## src/rtl/eth_rx_stat_pkg.sv

```systemverilog
// Shared definitions for the MAC rx status tracking slice: default widths,
// the default error mask and the completed-packet report record.
package eth_rx_stat_pkg;

  localparam int STAT_W_DEF  = 26;
  localparam int FCS_ERR_BIT = 17;

  localparam logic [STAT_W_DEF-1:0] ERR_MASK_DEF = STAT_W_DEF'(1) << FCS_ERR_BIT;

  // Per-packet result as seen by the rx parser
  typedef struct packed {
    logic [STAT_W_DEF-1:0] statvec;
    logic                  err;
    logic                  miss;
  } pktReport_t;

endpackage

```

## src/rtl/eth_stat_fifo.sv

```systemverilog
// Generic DEPTH x WIDTH register FIFO with occupancy output; a push while full
// is accepted only when a pop happens in the same cycle.
module eth_stat_fifo
  import eth_rx_stat_pkg::*;
#(
  parameter int WIDTH = STAT_W_DEF,
  parameter int DEPTH = 4,
  localparam int PTR_W = $clog2(DEPTH),
  localparam int LVL_W = $clog2(DEPTH + 1)
) (
  input  logic             clock_i,
  input  logic             reset_i,
  input  logic             push_i,
  input  logic [WIDTH-1:0] pushData_i,
  input  logic             pop_i,
  output logic [WIDTH-1:0] headData_o,
  output logic [LVL_W-1:0] level_o,
  output logic             full_o,
  output logic             empty_o
);

  logic [WIDTH-1:0] mem_q [DEPTH];
  logic [PTR_W-1:0] wrPtr_q, wrPtr_d;
  logic [PTR_W-1:0] rdPtr_q, rdPtr_d;
  logic [LVL_W-1:0] level_q, level_d;
  logic             doPush;
  logic             doPop;

  assign full_o     = (level_q == LVL_W'(DEPTH));
  assign empty_o    = (level_q == '0);
  assign level_o    = level_q;
  assign headData_o = mem_q[rdPtr_q];

  assign doPush = push_i & (~full_o | pop_i);
  assign doPop  = pop_i & ~empty_o;

  always_comb begin
    wrPtr_d = wrPtr_q;
    rdPtr_d = rdPtr_q;
    level_d = level_q;
    if (doPush) wrPtr_d = wrPtr_q + PTR_W'(1);
    if (doPop)  rdPtr_d = rdPtr_q + PTR_W'(1);
    if (doPush && !doPop)      level_d = level_q + LVL_W'(1);
    else if (doPop && !doPush) level_d = level_q - LVL_W'(1);
  end

  always_ff @(posedge clock_i or posedge reset_i) begin
    if (reset_i) begin
      wrPtr_q <= '0;
      rdPtr_q <= '0;
      level_q <= '0;
    end else begin
      wrPtr_q <= wrPtr_d;
      rdPtr_q <= rdPtr_d;
      level_q <= level_d;
    end
  end

  // Storage carries no reset; entries are only read while the level says valid
  always_ff @(posedge clock_i) begin
    if (doPush) mem_q[wrPtr_q] <= pushData_i;
  end

endmodule

```

## src/rtl/eth_rx_pkt_stat_q.sv

```systemverilog
// Pairs queued MAC rx status vectors, in order, with AXIS rx packets as they
// complete, and reports per-packet errors, FIFO health and statistics.
module eth_rx_pkt_stat_q
  import eth_rx_stat_pkg::*;
#(
  parameter int              STAT_W   = STAT_W_DEF,
  parameter int              DEPTH    = 4,
  parameter logic [STAT_W-1:0] ERR_MASK = STAT_W'(ERR_MASK_DEF),
  parameter int              CNT_W    = 32,
  localparam int LVL_W = $clog2(DEPTH + 1)
) (
  input  logic              i_pclk,
  input  logic              i_prst,
  input  logic              i_mac_rx_staten,
  input  logic [STAT_W-1:0] i_mac_rx_statvec,
  input  logic              i_axis_rx_tvalid,
  input  logic              i_axis_rx_tready,
  input  logic              i_axis_rx_tlast,
  input  logic              i_cnt_clr,
  output logic              o_head_known,
  output logic              o_head_err,
  output logic              o_pkt_stat_vld,
  output logic [STAT_W-1:0] o_pkt_statvec,
  output logic              o_pkt_err,
  output logic              o_pkt_stat_miss,
  output logic [LVL_W-1:0]  o_q_level,
  output logic              o_q_ovf,
  output logic              o_q_unf,
  output logic [CNT_W-1:0]  o_pkt_cnt,
  output logic [CNT_W-1:0]  o_err_cnt
);

  logic              staten_q;
  logic              enq;
  logic              deq;
  logic              fifoPush;
  logic              fifoPop;
  logic [STAT_W-1:0] fifoHead;
  logic              fifoFull;
  logic              fifoEmpty;
  logic [STAT_W-1:0] headVec;

  logic              pktVld_q, pktVld_d;
  logic [STAT_W-1:0] pktStatvec_q, pktStatvec_d;
  logic              pktErr_q, pktErr_d;
  logic              pktMiss_q, pktMiss_d;
  logic              qOvf_q, qOvf_d;
  logic              qUnf_q, qUnf_d;
  logic [CNT_W-1:0]  pktCnt_q, pktCnt_d;
  logic [CNT_W-1:0]  errCnt_q, errCnt_d;

  assign enq = i_mac_rx_staten & ~staten_q;
  assign deq = i_axis_rx_tvalid & i_axis_rx_tready & i_axis_rx_tlast;

  // An empty FIFO hit by enq and deq together hands the new status straight
  // to the ending packet, so nothing is stored
  assign fifoPush = enq & ~(fifoEmpty & deq);
  assign fifoPop  = deq & ~fifoEmpty;

  eth_stat_fifo #(
    .WIDTH (STAT_W),
    .DEPTH (DEPTH)
  ) u_fifo (
    .clock_i    (i_pclk),
    .reset_i    (i_prst),
    .push_i     (fifoPush),
    .pushData_i (i_mac_rx_statvec),
    .pop_i      (fifoPop),
    .headData_o (fifoHead),
    .level_o    (o_q_level),
    .full_o     (fifoFull),
    .empty_o    (fifoEmpty)
  );

  always_comb begin
    headVec = '0;
    if (!fifoEmpty) headVec = fifoHead;
    else if (enq)   headVec = i_mac_rx_statvec;
  end

  assign o_head_known = ~fifoEmpty | enq;
  assign o_head_err   = |(headVec & ERR_MASK);

  // Report fields hold between packets; only the valid strobe falls back
  always_comb begin
    pktVld_d     = deq;
    pktStatvec_d = pktStatvec_q;
    pktErr_d     = pktErr_q;
    pktMiss_d    = pktMiss_q;
    if (deq) begin
      pktStatvec_d = headVec;
      pktErr_d     = o_head_err;
      pktMiss_d    = ~o_head_known;
    end
  end

  always_comb begin
    qOvf_d   = qOvf_q;
    qUnf_d   = qUnf_q;
    pktCnt_d = pktCnt_q;
    errCnt_d = errCnt_q;
    if (enq && fifoFull && !deq)   qOvf_d = 1'b1;
    if (deq && fifoEmpty && !enq)  qUnf_d = 1'b1;
    if (deq && !(&pktCnt_q))       pktCnt_d = pktCnt_q + CNT_W'(1);
    if (deq && o_head_err && !(&errCnt_q)) errCnt_d = errCnt_q + CNT_W'(1);
    if (i_cnt_clr) begin
      qOvf_d   = 1'b0;
      qUnf_d   = 1'b0;
      pktCnt_d = '0;
      errCnt_d = '0;
    end
  end

  always_ff @(posedge i_pclk or posedge i_prst) begin
    if (i_prst) begin
      staten_q     <= 1'b0;
      pktVld_q     <= 1'b0;
      pktStatvec_q <= '0;
      pktErr_q     <= 1'b0;
      pktMiss_q    <= 1'b0;
      qOvf_q       <= 1'b0;
      qUnf_q       <= 1'b0;
      pktCnt_q     <= '0;
      errCnt_q     <= '0;
    end else begin
      staten_q     <= i_mac_rx_staten;
      pktVld_q     <= pktVld_d;
      pktStatvec_q <= pktStatvec_d;
      pktErr_q     <= pktErr_d;
      pktMiss_q    <= pktMiss_d;
      qOvf_q       <= qOvf_d;
      qUnf_q       <= qUnf_d;
      pktCnt_q     <= pktCnt_d;
      errCnt_q     <= errCnt_d;
    end
  end

  assign o_pkt_stat_vld  = pktVld_q;
  assign o_pkt_statvec   = pktStatvec_q;
  assign o_pkt_err       = pktErr_q;
  assign o_pkt_stat_miss = pktMiss_q;
  assign o_q_ovf         = qOvf_q;
  assign o_q_unf         = qUnf_q;
  assign o_pkt_cnt       = pktCnt_q;
  assign o_err_cnt       = errCnt_q;

endmodule

```

## config.mk

```make
export PLATFORM = ihp-sg13g2
export DESIGN_NAME = eth_rx_pkt_stat_q
export DESIGN_NICKNAME = d
export VERILOG_FILES = /design/src/rtl/eth_rx_stat_pkg.sv /design/src/rtl/eth_stat_fifo.sv /design/src/rtl/eth_rx_pkt_stat_q.sv
export SDC_FILE = /design/constraint.sdc
export NUM_CORES = 1
export LEC_CHECK = 0
export BUFFER_PORTS_ARGS = -buffer_cell sg13g2_buf_1
export CAP_MARGIN = 15
export CORE_ASPECT_RATIO = 0.75
export CORE_MARGIN = 24
export CORE_UTILIZATION = 40
export CTS_CLUSTER_SIZE = 8
export DETAILED_ROUTE_END_ITERATION = 16
export GPL_TIMING_DRIVEN = 0
export HOLD_SLACK_MARGIN = 0.05
export SYNTH_ARGS = -nofsm -noshare
export SYNTH_HDL_FRONTEND = slang
export SYNTH_HIERARCHICAL = 1
export SYNTH_SLANG_ARGS = --single-unit
```

## constraint.sdc

```tcl
create_clock -name i_pclk -period 2.1 [get_ports i_pclk]
set_input_delay 0.315 -clock i_pclk [delete_from_list [all_inputs] [get_ports i_pclk]]
set_output_delay 0.315 -clock i_pclk [all_outputs]
set_load 0.03 [all_outputs]
```

After elaboration in Yosys (flattened, before gate mapping)
Memories as Yosys holds them, arrays and structs flattened.
Cells that the tools add are included.
Operators by class
  multiplexer cells: 14
  reductions and logical operators: 23
  eq/ne operators: 1
  add/subtract/negate cells: 6
  bitwise logic cells: 15
Operators by type and width (number)
  32-bit 2-to-1 mux: 4
  32-bit by 1-bit adder with 32-bit output (second input constant): 2
  32-bit AND reduction: 2
  26-bit 2-to-1 mux: 2
  2-bit nonzero test: 5
  1-bit logical AND: 9
  1-bit bitwise AND: 8
  1-bit logical NOT: 6
  1-bit 2-to-1 mux: 6
  3-bit 2-to-1 mux: 2
  1-bit NOT: 5
  2-bit by 1-bit adder with 2-bit output (second input constant): 2
  3-bit by 1-bit adder with 3-bit output (second input constant): 1
  3-bit == test (second input constant): 1
  3-bit logical NOT: 1
  3-bit by 1-bit subtractor with 3-bit output (second input constant): 1
  1-bit OR: 2
Word-level totals
  register bits after elaboration: 103
  word-level logic and storage cells: 72
  input bits: 33
  bits in writable memories: 104
  memories kept: 1
  output and inout port bits: 100
Memory list
  u_fifo.mem_q: words 4, bits a word 26, rd ports 1, clocked after Yosys merged registers in 0, write ports 1, RTL line eth_stat_fifo.sv:22  | logic [WIDTH-1:0] mem_q [DEPTH];

Depth between registers and ports, before layout
Gate-level depths: netlist of run 1.
  depth after elaboration: 10
  mapped depth: 12
  depth with buffers taken out: 7

Modules after synthesis
Netlist of run 1, hierarchy kept.
By module, submodules not included
  eth_stat_fifo: area an instance 9380.4 µm², cells each 304, seq. area each 5437.8 µm², instances 1
  eth_rx_pkt_stat_q: area an instance 9096.5 µm², cells each 559, seq. area each 4653.9 µm², instances 1

Worst setup path after synthesis of run 1
No wires, ideal clock.
  path kind: reg2reg
  start: register u_fifo.rdPtr_q[0]
  end: register errCnt_q[24] (netlist: o_err_cnt[24])
  cell stages (with the launch flop): 12
  data required time: 1.978 ns
  setup time: 0.122 ns
  setup slack: 0.272 ns
  arrival time: 1.706 ns
  period minus slack after synthesis: 1.828 ns
  path through: dfrbpq_1 -> buf_2 -> buf_2 -> mux4_1 -> nor2b_1 -> a21oi_1 -> inv_2 -> nand4_1 -> buf_2 -> buf_2 -> nor3_1 -> mux2_1
Between the ends
  word-level cells in the longest chain between the ends: 5
RTL lines
  from (decl): RTL line eth_stat_fifo.sv:24  | logic [PTR_W-1:0] rdPtr_q, rdPtr_d;
  from (signal assigned): RTL line eth_stat_fifo.sv:54  | rdPtr_q <= rdPtr_d;
  memory read 4 x 26 bit
  via fifoHead[17]: RTL line eth_rx_pkt_stat_q.sv:38  | logic [STAT_W-1:0] fifoHead;
  26-bit 2-to-1 mux: RTL line eth_rx_pkt_stat_q.sv:77  | if (!fifoEmpty) headVec = fifoHead;
  via o_head_err: RTL line eth_rx_pkt_stat_q.sv:21  | output logic o_head_err,
  1-bit logical AND (2 in series): RTL line eth_rx_pkt_stat_q.sv:105  | if (deq && o_head_err && !(&errCnt_q)) errCnt_d = errCnt_q + CNT_W'(1);
  2-bit nonzero test (no line)
  to (signal assigned): RTL line eth_rx_pkt_stat_q.sv:134  | errCnt_q <= errCnt_d;
  to (decl): RTL line eth_rx_pkt_stat_q.sv:50  | logic [CNT_W-1:0] errCnt_q, errCnt_d;
The timed path passes the listed nets, and every way through them passes these cells.
A chain may end at the register's enable or synchronous reset.

Worst setup path in the final report of run 1
  start: input port i_axis_rx_tready
  end: memory u_fifo/mem_q[0][14] (netlist bit)
Between the ends
  word-level cells in the longest chain between the ends: 8
  elaborated cells on any way between the ends: 10
  classes of those cells: mux (2); bitwise (8)
RTL lines
  from (decl): RTL line eth_rx_pkt_stat_q.sv:17  | input logic i_axis_rx_tready,
  1-bit bitwise AND (2 in series): RTL line eth_rx_pkt_stat_q.sv:53  | assign deq = i_axis_rx_tvalid & i_axis_rx_tready & i_axis_rx_tlast;
  via deq: RTL line eth_rx_pkt_stat_q.sv:35  | logic deq;
  1-bit bitwise AND: RTL line eth_rx_pkt_stat_q.sv:57  | assign fifoPush = enq & ~(fifoEmpty & deq);
  1-bit NOT: RTL line eth_rx_pkt_stat_q.sv:57
  1-bit bitwise AND: RTL line eth_rx_pkt_stat_q.sv:57
  via fifoPush: RTL line eth_rx_pkt_stat_q.sv:36  | logic fifoPush;
  1-bit bitwise AND: RTL line eth_stat_fifo.sv:34  | assign doPush = push_i & (~full_o | pop_i);
  1-bit 2-to-1 mux: RTL line eth_stat_fifo.sv:61  | if (doPush) mem_q[wrPtr_q] <= pushData_i;
  1-bit 2-to-1 mux (implied by the code): RTL line eth_stat_fifo.sv:61
  to (decl): RTL line eth_stat_fifo.sv:22
The timed path passes the listed nets, and every way through them passes these cells.

==> out/qor.yml, run 1 <==
run_status:
  status: "complete, no violations"
setup_path:
  crit_arrival_ps: 2160
  crit_start: "i_axis_rx_tready"
  r2r-start: "u_fifo/rdPtr_q[0]"
  timing_worst_setup_path_type: "input port to register"
  path_max_fanout: 8
  worstPathRequired_ps: 2280
  endpoint_kind: "register"
  cp-start-kind: "input port"
timing:
  finalCritPeriodShare_pct: 94.2
  hold_viol: 0
  grt_setup_unrepaired: "false"
  slew_viol_final: 0
  fmax_mhz: 506
  slew-limit-headroom_pct: 83.0
  period_needed_ps: 1980
  setup_ws_ps: 122
  drv_fanout: 0
  worst_pin_slew_ps: 427
  fin_skew_ps: 4.57
  setup_violations: 0
routing:
  drt_iter0_markers: 331
  wl_metal4_um: 454
  wl_metal3_um: 17500
  dr.pass1.iters: 4
  drt-metal2-wl_um: 20200
  ant_nets: 0
  vias: 7314
  drc: 0
  wirelength_um: 38100
  viasPerCell: 6.16
  routedWlPerCell_um: 32.1
run:
  cap_violations: 0
global_route:
  grt_usage_pct: 7.18
  grt_pass1_wl_um: 58300
  antenna_found_initial: 0
  grt_max_degree: 9
  grt-ovfl-total: 0
  grt_pass1_vias: 7911
yosys:
  synth_top_area_share_pct: 54.6
  synth_cells: 863
  avgSynthCellArea_um2: 21.4
  synth.most_common_cell: "dfrbpq_1"
  synth.distinct_cells: 36
  synth-main-ff-cell: "dfrbpq_1"
  yosys_warnings: 4
  synthTopCellsByArea: "dfrbpq_1, mux2_1, mux4_1, o21ai_1, buf_16"
  synthTopCellsByCount: "dfrbpq_1, mux2_1, o21ai_1, nand2_1, nor2_1"
  syn_area_um2: 18500
  synth-seq-cells: 206
  ys_seq_area_share_pct: 54.6
  synth_top_area_cell: "dfrbpq_1"
cts:
  max-clock-path-buffers: 3
  cts-root-buf: "buf_8"
  cts_buffers: 31
  insertion_delay_ps: 300
  cts_tree: "done"
  cts.clk_slew.worst_paths_ps: 30
  clkSinkCount: 206
  holdBufCountCts: 0
  cts-htree-levels: 2
die:
  die-width_um: 296
  die_h_um: 234
  core-area_um2: 45000
  boundaryPins: 133
  num_rows: 48
  die_area_um2: 69300
  nWellTaps: 0
  start_util_pct: 41.0
pwr:
  power_density_nw_per_um2: 636
  swShare_pct: 21.8
  clkPwrFrac_pct: 23.3
  leakagePower_nw: 1580
  pwr-share-comb_pct: 22.9
  peakVddDrop_v: 0.00490
  internal_power_mw: 11.0
  power.switching_mw: 3.06
  seq_power_share_pct: 53.9
  finalPower_mw: 14.0
cells_and_area:
  fin_nets: 1219
  drive_above_1_share_pct: 7.67
  area_growth_pct: 19.5
  diodes: 0
placed_design:
  gp_congestion: 0.488
  hpwlAfterDp_um: 29200
  place_ws_ps: -658
  port_buffers: 131
min_path:
  worstHoldPathType: "input port to register"
  holdCritStartpoint: "i_mac_rx_staten"
## timing repair
action	CTS	global route
pin swaps	0	0
endpoints found under the setup margin	78	77
setup buffers	0	0
resized for setup	16	13
## routing by layer
| metal | up-vias | GRT usage (%) | share of wire (%) |
|---|---|---|---|
| Metal1 | 3841 | - | - |
| Metal2 | 3410 | 17.4 | 53 |
| Metal3 | 63 | 11.8 | 46 |
| Metal4 | 0 | 0.0560 | 1.2 |
| Metal5 | - | 0 | 0 |
## logic make-up after synthesis
| logic type | Yosys count | synth area share [%] |
|---|---|---|
| XOR/XNOR | 6 | 0.471 |
| buffers and inverters | 94 | 6.24 |
| AO/OA/AOI/OAI | 129 | 6.69 |
| AND/OR/NAND/NOR | 271 | 13.8 |
| flip-flops | 206 | 54.6 |
| multiplexers | 156 | 18.1 |
| other | 1 | 0.0393 |
## cells in the final DEF, fill, tap and decap left out, types with 3 or more instances in the layout
| master | instances |
|---|---|
| a21o_1 | 3 |
| a21oi_1 | 38 |
| a22oi_1 | 25 |
| and2_1 | 6 |
| and3_1 | 7 |
| and4_1 | 11 |
| buf_1 | 206 |
| buf_16 | 38 |
| buf_2 | 17 |
| buf_4 | 12 |
| buf_8 | 11 |
| dfrbpq_1 | 206 |
| inv_1 | 28 |
| mux2_1 | 130 |
| mux4_1 | 26 |
| nand2_1 | 54 |
| nand2b_1 | 4 |
| nand3_1 | 19 |
| nand3b_1 | 5 |
| nand4_1 | 22 |
| nor2_1 | 50 |
| nor2b_1 | 29 |
| nor3_1 | 25 |
| nor4_1 | 9 |
| nor4_2 | 3 |
| o21ai_1 | 59 |
| or3_1 | 19 |
| tiehi | 104 |
| xnor2_1 | 5 |
## flip-flops by register name (all words and copies together), names as in the netlist
name,flops
u_fifo/wrPtr_q,2
o_pkt_statvec,26
u_fifo/mem_q,104
o_pkt_stat_miss,1
o_q_ovf,1
u_fifo/level_o,3
o_q_unf,1
u_fifo/rdPtr_q,2
o_pkt_stat_vld,1
o_pkt_cnt,32
staten_q,1
o_err_cnt,32
## metrics by stage
| stage | hold slack [ps] | cells | utilization (%) | instance area, um^2 | setup TNS [ps] |
|---|---|---|---|---|---|
| 2_1_floorplan | 277 | 966 | - | 19200 | 0 |
| 3_3_place_gp | 272 | 1097 | 44.8 | 20200 | -10180 |
| 3_5_place_dp | 275 | 1153 | 45.7 | 20600 | -51950 |
| 4_1_cts | 99.8 | 1187 | 48.9 | 22000 | 0 |
| 5_1_grt | 86.4 | 1187 | 49.1 | 22100 | 0 |
| 6_report | 118 | 1187 | 49.1 | 22100 | 0 |
## path summary, 6_finish.rpt
| kind | endpoint | slack (ps) | depth (start not counted) |
|---|---|---|---|
| setup / recovery | u_fifo/mem_q[0][14] | 120 | 14 |
| hold / removal | staten_q | 120 | 1 |
| setup reg to reg | o_err_cnt[24] | 160 | 13 |
| hold reg to reg | o_pkt_statvec[11] | 280 | 2 |
| max in group asynchronous | o_err_cnt[17] | 810 | 6 |
| min in group asynchronous | u_fifo/level_o[2] | 430 | 2 |
## power by group through the flow
stage	sequential [mW]	clock [mW]	combinational, mW
final	7.56	3.27	3.22
after CTS	7.57	3.30	3.23
after global placement	7.59	0	3.10
after detailed placement	7.62	0	3.21
after global routing	7.67	3.45	3.49
after floorplan	7.73	0	2.23
## worst max-delay path, stage by stage
cell,delay [ps]
buf_1,50
nand3_1,50
buf_2,130
inv_1,140
buf_1,140
buf_1,190
a21oi_2,130
buf_4,130
buf_1,150
nand4_1,190
buf_8,150
buf_16,80
buf_2,150
mux2_1,160
## final cells by class
class                           instances  area, um^2
Buffer                                 64         989
Sequential cell                       206       10100
Timing Repair Buffer                  187        1430
Inverter                               30         171
Multi-Input combinational cell        562        7260
Tie cell                              104         755
Fill cell                            2499       22900
Clock inverter                          1        7.26
Clock buffer                           33        1390
Power figures use the tool's default switching activity.
==> run 2, diff against run 1 <==
--- a/config.mk
+++ b/config.mk
@@ -6,7 +6,7 @@
 export NUM_CORES = 1
 export LEC_CHECK = 0
 export BUFFER_PORTS_ARGS = -buffer_cell sg13g2_buf_1
-export CAP_MARGIN = 15
+export CAP_MARGIN = 5
 export CORE_ASPECT_RATIO = 0.75
 export CORE_MARGIN = 24
 export CORE_UTILIZATION = 40
@@ -16,5 +16,4 @@
 export HOLD_SLACK_MARGIN = 0.05
 export SYNTH_ARGS = -nofsm -noshare
 export SYNTH_HDL_FRONTEND = slang
-export SYNTH_HIERARCHICAL = 1
 export SYNTH_SLANG_ARGS = --single-unit
==> run 2 against run 1 <==
Wire length is 9.2% higher. Core utilization is 0.39 points higher. Critical path depth is 2 lower. Sequential share of layout area is 0.53 points lower. Area after synthesis is 1.1% higher. Clock power hardly changed. Largest cell class unchanged. Largest power group unchanged.
==> out/qor.yml, run 2 <==
run_status:
  status: "complete, no violations"  # unchanged
pwr:
  seq_power_share_pct: 54.5  # was 53.9%
  peakVddDrop_v: 0.00545  # was 0.00490 V
  leakagePower_nw: 1550  # was 1580 nW
  clkPwrFrac_pct: 23.6  # was 23.3%
  pwr-share-comb_pct: 21.9  # was 22.9%
  power_density_nw_per_um2: 619  # was 636 nW/um^2
  finalPower_mw: 13.8  # was 14.0 mW
  swShare_pct: 21.8  # about the same
  internal_power_mw: 10.8  # was 11.0 mW
  power.switching_mw: 3.01  # was 3.06 mW
yosys:
  ys_seq_area_share_pct: 54.0  # was 54.6%
  synth_comb_area_leader: "multiplexers"  # unchanged
  yosys_warnings: 1  # was 4
  synth_top_area_share_pct: 54.0  # was 54.6%
  synth_cells: 909  # was 863
  avgSynthCellArea_um2: 20.5  # was 21.4 um^2
  yosys.area_share.simple_pct: 16.4  # was 13.8%
  synthTopCellsByArea: "dfrbpq_1, mux2_1, mux4_1, nor2_1, nand3_1"  # was dfrbpq_1, mux2_1, mux4_1, o21ai_1, buf_16
  synth.most_common_cell: "dfrbpq_1"  # unchanged
  synth-main-ff-cell: "dfrbpq_1"  # unchanged
  synth.distinct_cells: 32  # was 36
  syn_area_um2: 18700  # was 18500 um^2
  synth-compound-area-share_pct: 5.39  # was 6.69%
  synthTopCellsByCount: "dfrbpq_1, mux2_1, nor2_1, nand3_1, a21oi_1"  # was dfrbpq_1, mux2_1, o21ai_1, nand2_1, nor2_1
  synth_mux_area_share_pct: 19.8  # was 18.1%
  synth_top_area_cell: "dfrbpq_1"  # unchanged
  synth-seq-cells: 206  # unchanged
  synth-xor-area-share_pct: 0.389  # was 0.471%
global_route:
  antenna_found_initial: 0  # unchanged
  grt_usage_pct: 7.70  # was 7.18%
  grt-ovfl-total: 0  # unchanged
  grt_max_degree: 9  # unchanged
  grt_pass1_wl_um: 62300  # was 58300 um
  grt_pass1_vias: 8262  # was 7911
setup_path:
  critPathBufInv: 7  # was 10
  path_max_fanout: 8  # unchanged
  crit_slowest_cell: "mux2_1"  # was buf_1
  cp_top_family: "buffers and inverters"  # unchanged
  slowest_delay_ps: 190  # about the same
  cp-start-kind: "register"  # was input port
  endpoint_kind: "register"  # unchanged
  path_cells: "buf_2 > buf_1 > nor3_1 > buf_4 > buf_2 > nand3_1 > a21o_1 > buf_2 > buf_4 > buf_2 > nor4_2 > mux2_1"  # was buf_1 > nand3_1 > buf_2 > inv_1 > buf_1 > buf_1 > a21oi_2 > buf_4 > buf_1 > nand4_1 > buf_8 > buf_16 > buf_2 > mux2_1
  worstPathRequired_ps: 2280  # about the same
  crit_arrival_ps: 2140  # was 2160 ps
  timing_worst_setup_path_type: "register to register"  # was input port to register
  cp_common_cell: "buf_2"  # was buf_1
routing:
  vias: 7713  # was 7314
  routedWlPerCell_um: 33.4  # was 32.1 um
  viasPerCell: 6.18  # was 6.16
  drc: 0  # unchanged
  dr.pass1.iters: 4  # unchanged
  drt_iter0_markers: 389  # was 331
  ant_nets: 0  # unchanged
  wirelength_um: 41700  # was 38100 um
cells_and_area:
  fill_cells: 2572  # was 2499
  seq_area_um2: 10100  # unchanged
  diodes: 0  # unchanged
  final_common_cell: "buf_1"
  final_cells: 1249  # was 1187
  final_cell_mix: "buf_1, dfrbpq_1, mux2_1, tiehi, nor2_1"  # was buf_1, dfrbpq_1, mux2_1, tiehi, o21ai_1
  regMostFlops: "u_fifo.mem_q"  # was u_fifo/mem_q
  area_growth_pct: 19.7  # was 19.5%
  fin_area_um2: 22300  # was 22100 um^2
  fin_nets: 1281  # was 1219
  multiInputGateArea_um2: 7890  # was 7260 um^2
  largest_reg_flops: 104  # unchanged
  drive_above_1_share_pct: 6.57  # was 7.67%
die:
  start_util_pct: 41.3  # was 41.0%
  nWellTaps: 0  # unchanged
  num_rows: 48  # unchanged
  boundaryPins: 133  # unchanged
  core-area_um2: 45200  # was 45000 um^2
  die-width_um: 297  # was 296 um
  die_h_um: 235  # was 234 um
  die_area_um2: 69900  # was 69300 um^2
timing:
  worst_pin_slew_ps: 424  # was 427 ps
  fin_skew_ps: 6.04  # was 4.57 ps
  finalCritPeriodShare_pct: 93.5  # was 94.2%
  slew-limit-headroom_pct: 83.1  # was 83.0%
  setup_ws_ps: 137  # was 122 ps
  period_needed_ps: 1960  # was 1980 ps
  slew_viol_final: 0  # unchanged
  hold_viol: 0  # unchanged
  fmax_mhz: 510  # was 506 MHz
  setup_violations: 0  # unchanged
  drv_fanout: 0  # unchanged
  fin_tns_setup_ps: 0  # unchanged
cts:
  cts-htree-levels: 2  # unchanged
  insertion_delay_ps: 300  # about the same
  cts_buffers: 31  # unchanged
  cts.clk_slew.worst_paths_ps: 30  # about the same
  max-clock-path-buffers: 3  # unchanged
  cts_tree: "done"  # unchanged
  clkSinkCount: 206  # unchanged
  cts-root-buf: "buf_8"  # unchanged
min_path:
  worstHoldPathType: "input port to register"  # unchanged
placed_design:
  hpwlAfterDp_um: 32200  # was 29200 um
  port_buffers: 131  # unchanged
  placed_cells: 1213  # was 1153
  place_ws_ps: -100  # was -658 ps
  detailed_place.area_um2: 20900  # was 20600 um^2
  gp_congestion: 0.494  # was 0.488
run:
  cap_violations: 0  # unchanged
## run 2: cell count changes after synthesis, sizes merged, moves of 7 or more
| cell | change |
|---|---|
| nand3 | +35 |
| buf | +7 |
| nor2b | +10 |
| mux2 | +19 |
| nor2 | +17 |
| a22oi | -24 |
| o21ai | -44 |
| or3 | -9 |
| nor3 | +10 |
| inv | -7 |
| a21oi | +11 |
| a21o | +26 |
## run 2: repair_timing
action,4_1_cts,5_1_grt
resized for setup,2,9
hold buffers,0,0
setup buffers,0,2
pin swaps,0,1
cloned,0,0
endpoints found under the setup margin,5,13
## run 2: cells by family (layout without fill, tap and decap cells)
logic type             count (synthesis)  after routing
XOR/XNOR                               5              5
other                                  1            104
AO/OA/AOI/OAI                         98             98
AND/OR/NAND/NOR                      330            330
multiplexers                         175            175
flip-flops                           206            206
buffers and inverters                 94            331
## run 2: power by group through the flow
stage                     Combinational (mW)  Clock [mW]  Sequential (mW)
after global placement                  2.89           0             7.56
after floorplan                         2.03           0             7.70
after CTS                               3.06        3.30             7.55
after global routing                    3.30        3.43             7.65
after detailed placement                3.04           0             7.60
final                                   3.03        3.26             7.54
## run 2: worst paths after layout
check	from	to	slack, ps	depth (start not counted)
setup / recovery	u_fifo.level_o[1]	o_err_cnt[3]	140	12
hold / removal	i_mac_rx_staten	staten_q	120	1
setup reg to reg	u_fifo.level_o[1]	o_err_cnt[3]	140	12
hold reg to reg	o_pkt_statvec[12]	o_pkt_statvec[12]	300	1
max in group asynchronous	i_prst	o_pkt_cnt[14]	680	7
min in group asynchronous	i_prst	o_err_cnt[30]	610	4
## run 2: final cells by class
cell class                 instances  share of cell area [%]
buffer                            71                    2.72
clock buffer                      33                    6.21
clock inverter                     1                  0.0325
inverter                          23                   0.568
multi-input combinational        608                    35.3
sequential                       206                    45.2
tie                              104                    3.38
timing repair buffer             203                    6.63
## run 2: worst reg2reg max path: cells and delay by family, from the launching register on
kind / cells / stage delay, ps
mux: 1 / 190
flops: 1 / 180
compound gates: 1 / 160
buf+inv: 7 / 870
simple gates: 3 / 460
## run 2: per-layer routing
| layer | up-vias | GRT usage [%] | wire length (um) |
|---|---|---|---|
| Metal1 | 4024 | - | - |
| Metal2 | 3608 | 17.8 | 21400 |
| Metal3 | 79 | 13.3 | 19700 |
| Metal4 | 2 | 0.142 | 519 |
| Metal5 | - | 0 | 4 |
## run 2: through the flow
stage / utilization, % / hold WS [ps]
floorplan: - / 291
finish: 49.4 / 121
CTS: 49.3 / 104
global route: 49.4 / 89.2
global placement: 45.1 / 297
detailed placement: 46.2 / 300
==> run 3, diff against run 2 <==
--- a/config.mk
+++ b/config.mk
@@ -14,6 +14,7 @@
 export DETAILED_ROUTE_END_ITERATION = 16
 export GPL_TIMING_DRIVEN = 0
 export HOLD_SLACK_MARGIN = 0.05
+export PLACE_DENSITY = 0.7
 export SYNTH_ARGS = -nofsm -noshare
 export SYNTH_HDL_FRONTEND = slang
 export SYNTH_SLANG_ARGS = --single-unit
==> run 3 against run 2 <==
Non-clock buffer count fell by 2. Hold slack improved by 3.7 ps. Clock-buffer cell count is the same. Wire length shrank 0.87%. Setup slack better by 27 ps. Via count is 0.18% higher. Die area unchanged. Final area shrank 0.24%. Largest cell class unchanged.
==> out/qor.yml, run 3 (synthesized netlist as in run 2, its figures left out) <==
routing:
  wl_metal4_um: 860  # was 519 um
  wl_metal3_um: 19300  # was 19700 um
  viasPerCell: 6.20  # was 6.18
  ant_nets: 0  # unchanged
  topRoutingLayerUsed: "Metal5"  # unchanged
  vias: 7727  # was 7713
  drt-metal2-wl_um: 21200  # was 21400 um
  wirelength_um: 41300  # was 41700 um
  dr.pass1.iters: 4  # unchanged
  routedWlPerCell_um: 33.1  # was 33.4 um
  drc: 0  # unchanged
  drt_iter0_markers: 382  # was 389
setup_path:
  timing_worst_setup_path_type: "register to register"  # unchanged
  path_max_fanout: 8  # unchanged
  critPathBufInv: 7  # unchanged
  cp_top_family: "buffers and inverters"  # unchanged
  crit_slowest_cell: "mux2_1"  # unchanged
  reg2reg_depth: 12  # unchanged
  critPathCapture: "o_err_cnt[23]"  # was o_err_cnt[3]
  endpoint_kind: "register"  # unchanged
  r2r-start: "u_fifo.level_o[0]"  # was u_fifo.level_o[1]
  path_cells: "buf_4 > buf_1 > nor3_1 > buf_4 > buf_2 > nand3_1 > a21o_1 > buf_2 > buf_4 > buf_2 > nor3_1 > mux2_1"  # was buf_2 > buf_1 > nor3_1 > buf_4 > buf_2 > nand3_1 > a21o_1 > buf_2 > buf_4 > buf_2 > nor4_2 > mux2_1
  cp-start-kind: "register"  # unchanged
  slowest_delay_ps: 200  # was 190 ps
  crit_arrival_ps: 2120  # was 2140 ps
  path_depth: 12  # unchanged
  r2r_end: "o_err_cnt[23]"  # was o_err_cnt[3]
  worstPathRequired_ps: 2280  # about the same
  reg2reg_slack_ps: 160  # was 140 ps
  crit_start: "u_fifo.level_o[0]"  # was u_fifo.level_o[1]
die:
  die_area_um2: 69900  # unchanged
  core-area_um2: 45200  # unchanged
  num_rows: 48  # unchanged
  start_util_pct: 41.3  # unchanged
  nWellTaps: 0  # unchanged
  boundaryPins: 133  # unchanged
  die_h_um: 235  # unchanged
  die-width_um: 297  # unchanged
timing:
  period_needed_ps: 1940  # was 1960 ps
  fmax_mhz: 517  # was 510 MHz
  setup_ws_ps: 164  # was 137 ps
  fin_tns_setup_ps: 0  # unchanged
  hold_viol: 0  # unchanged
  finalCritPeriodShare_pct: 92.2  # was 93.5%
  drv_fanout: 0  # unchanged
  slew_viol_final: 0  # unchanged
  slew-limit-headroom_pct: 82.4  # was 83.1%
  grt_setup_unrepaired: "false"
  setup_violations: 0  # unchanged
  worst_pin_slew_ps: 442  # was 424 ps
  fin_skew_ps: 4.94  # was 6.04 ps
cells_and_area:
  drive_above_1_share_pct: 6.09  # was 6.57%
  final_common_cell: "buf_1"  # unchanged
  regMostFlops: "u_fifo.mem_q"  # unchanged
  fill_cells: 2513  # was 2572
  fin_nets: 1279  # was 1281
  postLayoutCoreUtil_pct: 49.3  # was 49.4%
  multiInputGateArea_um2: 7850  # was 7890 um^2
  diodes: 0  # unchanged
  final_cell_mix: "buf_1, dfrbpq_1, mux2_1, tiehi, nor2_1"  # unchanged
  area_growth_pct: 19.4  # was 19.7%
  seq_area_um2: 10100  # unchanged
  largest_reg_flops: 104  # unchanged
cts:
  cts-root-buf: "buf_8"  # unchanged
  insertion_delay_ps: 300  # about the same
  cts.clk_slew.worst_paths_ps: 30  # about the same
  clkSinkCount: 206  # unchanged
  cts_tree: "done"  # unchanged
  max-clock-path-buffers: 3  # unchanged
  cts-htree-levels: 2  # unchanged
  holdBufCountCts: 0  # unchanged
  cts_buffers: 31  # unchanged
global_route:
  grt-ovfl-total: 0  # unchanged
  antenna_found_initial: 0  # unchanged
  grt_pass1_wl_um: 62300  # about the same
  grt_usage_pct: 7.61  # was 7.70%
  grt_max_degree: 9  # unchanged
  grt_pass1_vias: 8339  # was 8262
run:
  cap_violations: 0  # unchanged
placed_design:
  gp_congestion: 0.506  # was 0.494
  hpwlAfterDp_um: 31900  # was 32200 um
  port_buffers: 131  # unchanged
  place_ws_ps: -118  # was -100 ps
pwr:
  power_density_nw_per_um2: 621  # was 619 nW/um^2
  peakVddDrop_v: 0.00772  # was 0.00545 V
  leakagePower_nw: 1560  # was 1550 nW
run_status:
  status: "complete, no violations"  # unchanged
min_path:
  worstHoldPathType: "input port to register"  # unchanged
==> run 3: cell type report <==
type,count,share of cell area (%)
multi-input combinational,608,35.2
sequential,206,45.3
timing repair buffer,201,6.58
clock inverter,1,0.0326
clock buffer,33,6.23
tie,104,3.39
buffer,71,2.73
inverter,23,0.570
==> run 3: metal layers <==
| layer | GRT usage, % | up-vias |
|---|---|---|
| Metal5 | 0 | - |
| Metal3 | 12.9 | 119 |
| Metal2 | 17.8 | 3576 |
| Metal4 | 0.204 | 4 |
| Metal1 | - | 4028 |
==> run 3: timing repair <==
action | CTS | global route
setup buffers | 1 | 0
pin swaps | 1 | 0
cloned | 0 | 0
gates resized for setup | 1 | 4
endpoints found under the setup margin | 13 | 14
==> run 3: worst min-delay path by stage <==
stage | slack [ps] | endpoint | depth (start not counted) | startpoint
6_report | 120 | staten_q | 1 | i_mac_rx_staten
5_1_grt | 110 | staten_q | 1 | i_mac_rx_staten
4_1_cts | 110 | staten_q | 1 | i_mac_rx_staten
3_5_place_dp | 290 | o_q_ovf | 2 | o_q_ovf
3_3_place_gp | 280 | o_q_ovf | 2 | o_q_ovf
2_1_floorplan | 290 | u_fifo.wrPtr_q[1] | 1 | u_fifo.wrPtr_q[1]
==> run 3: per-stage QoR <==
| stage | cell area, um^2 | hold WS [ps] | std cells | power, mW |
|---|---|---|---|---|
| 3_3_place_gp | 20400 | 277 | 1143 | 10.4 |
| 4_1_cts | 22300 | 112 | 1247 | 13.9 |
| 2_1_floorplan | 19400 | 291 | 1012 | 9.73 |
| 5_1_grt | 22300 | 105 | 1247 | 14.4 |
| 3_5_place_dp | 20900 | 288 | 1212 | 10.6 |
| 6_report | 22300 | 124 | 1247 | 13.8 |
==> run 3: where the power goes <==
group	internal, mW	switching (mW)	total [mW]
combinational	1.61	1.42	3.03
clock	2.10	1.17	3.27
sequential	7.11	0.429	7.54
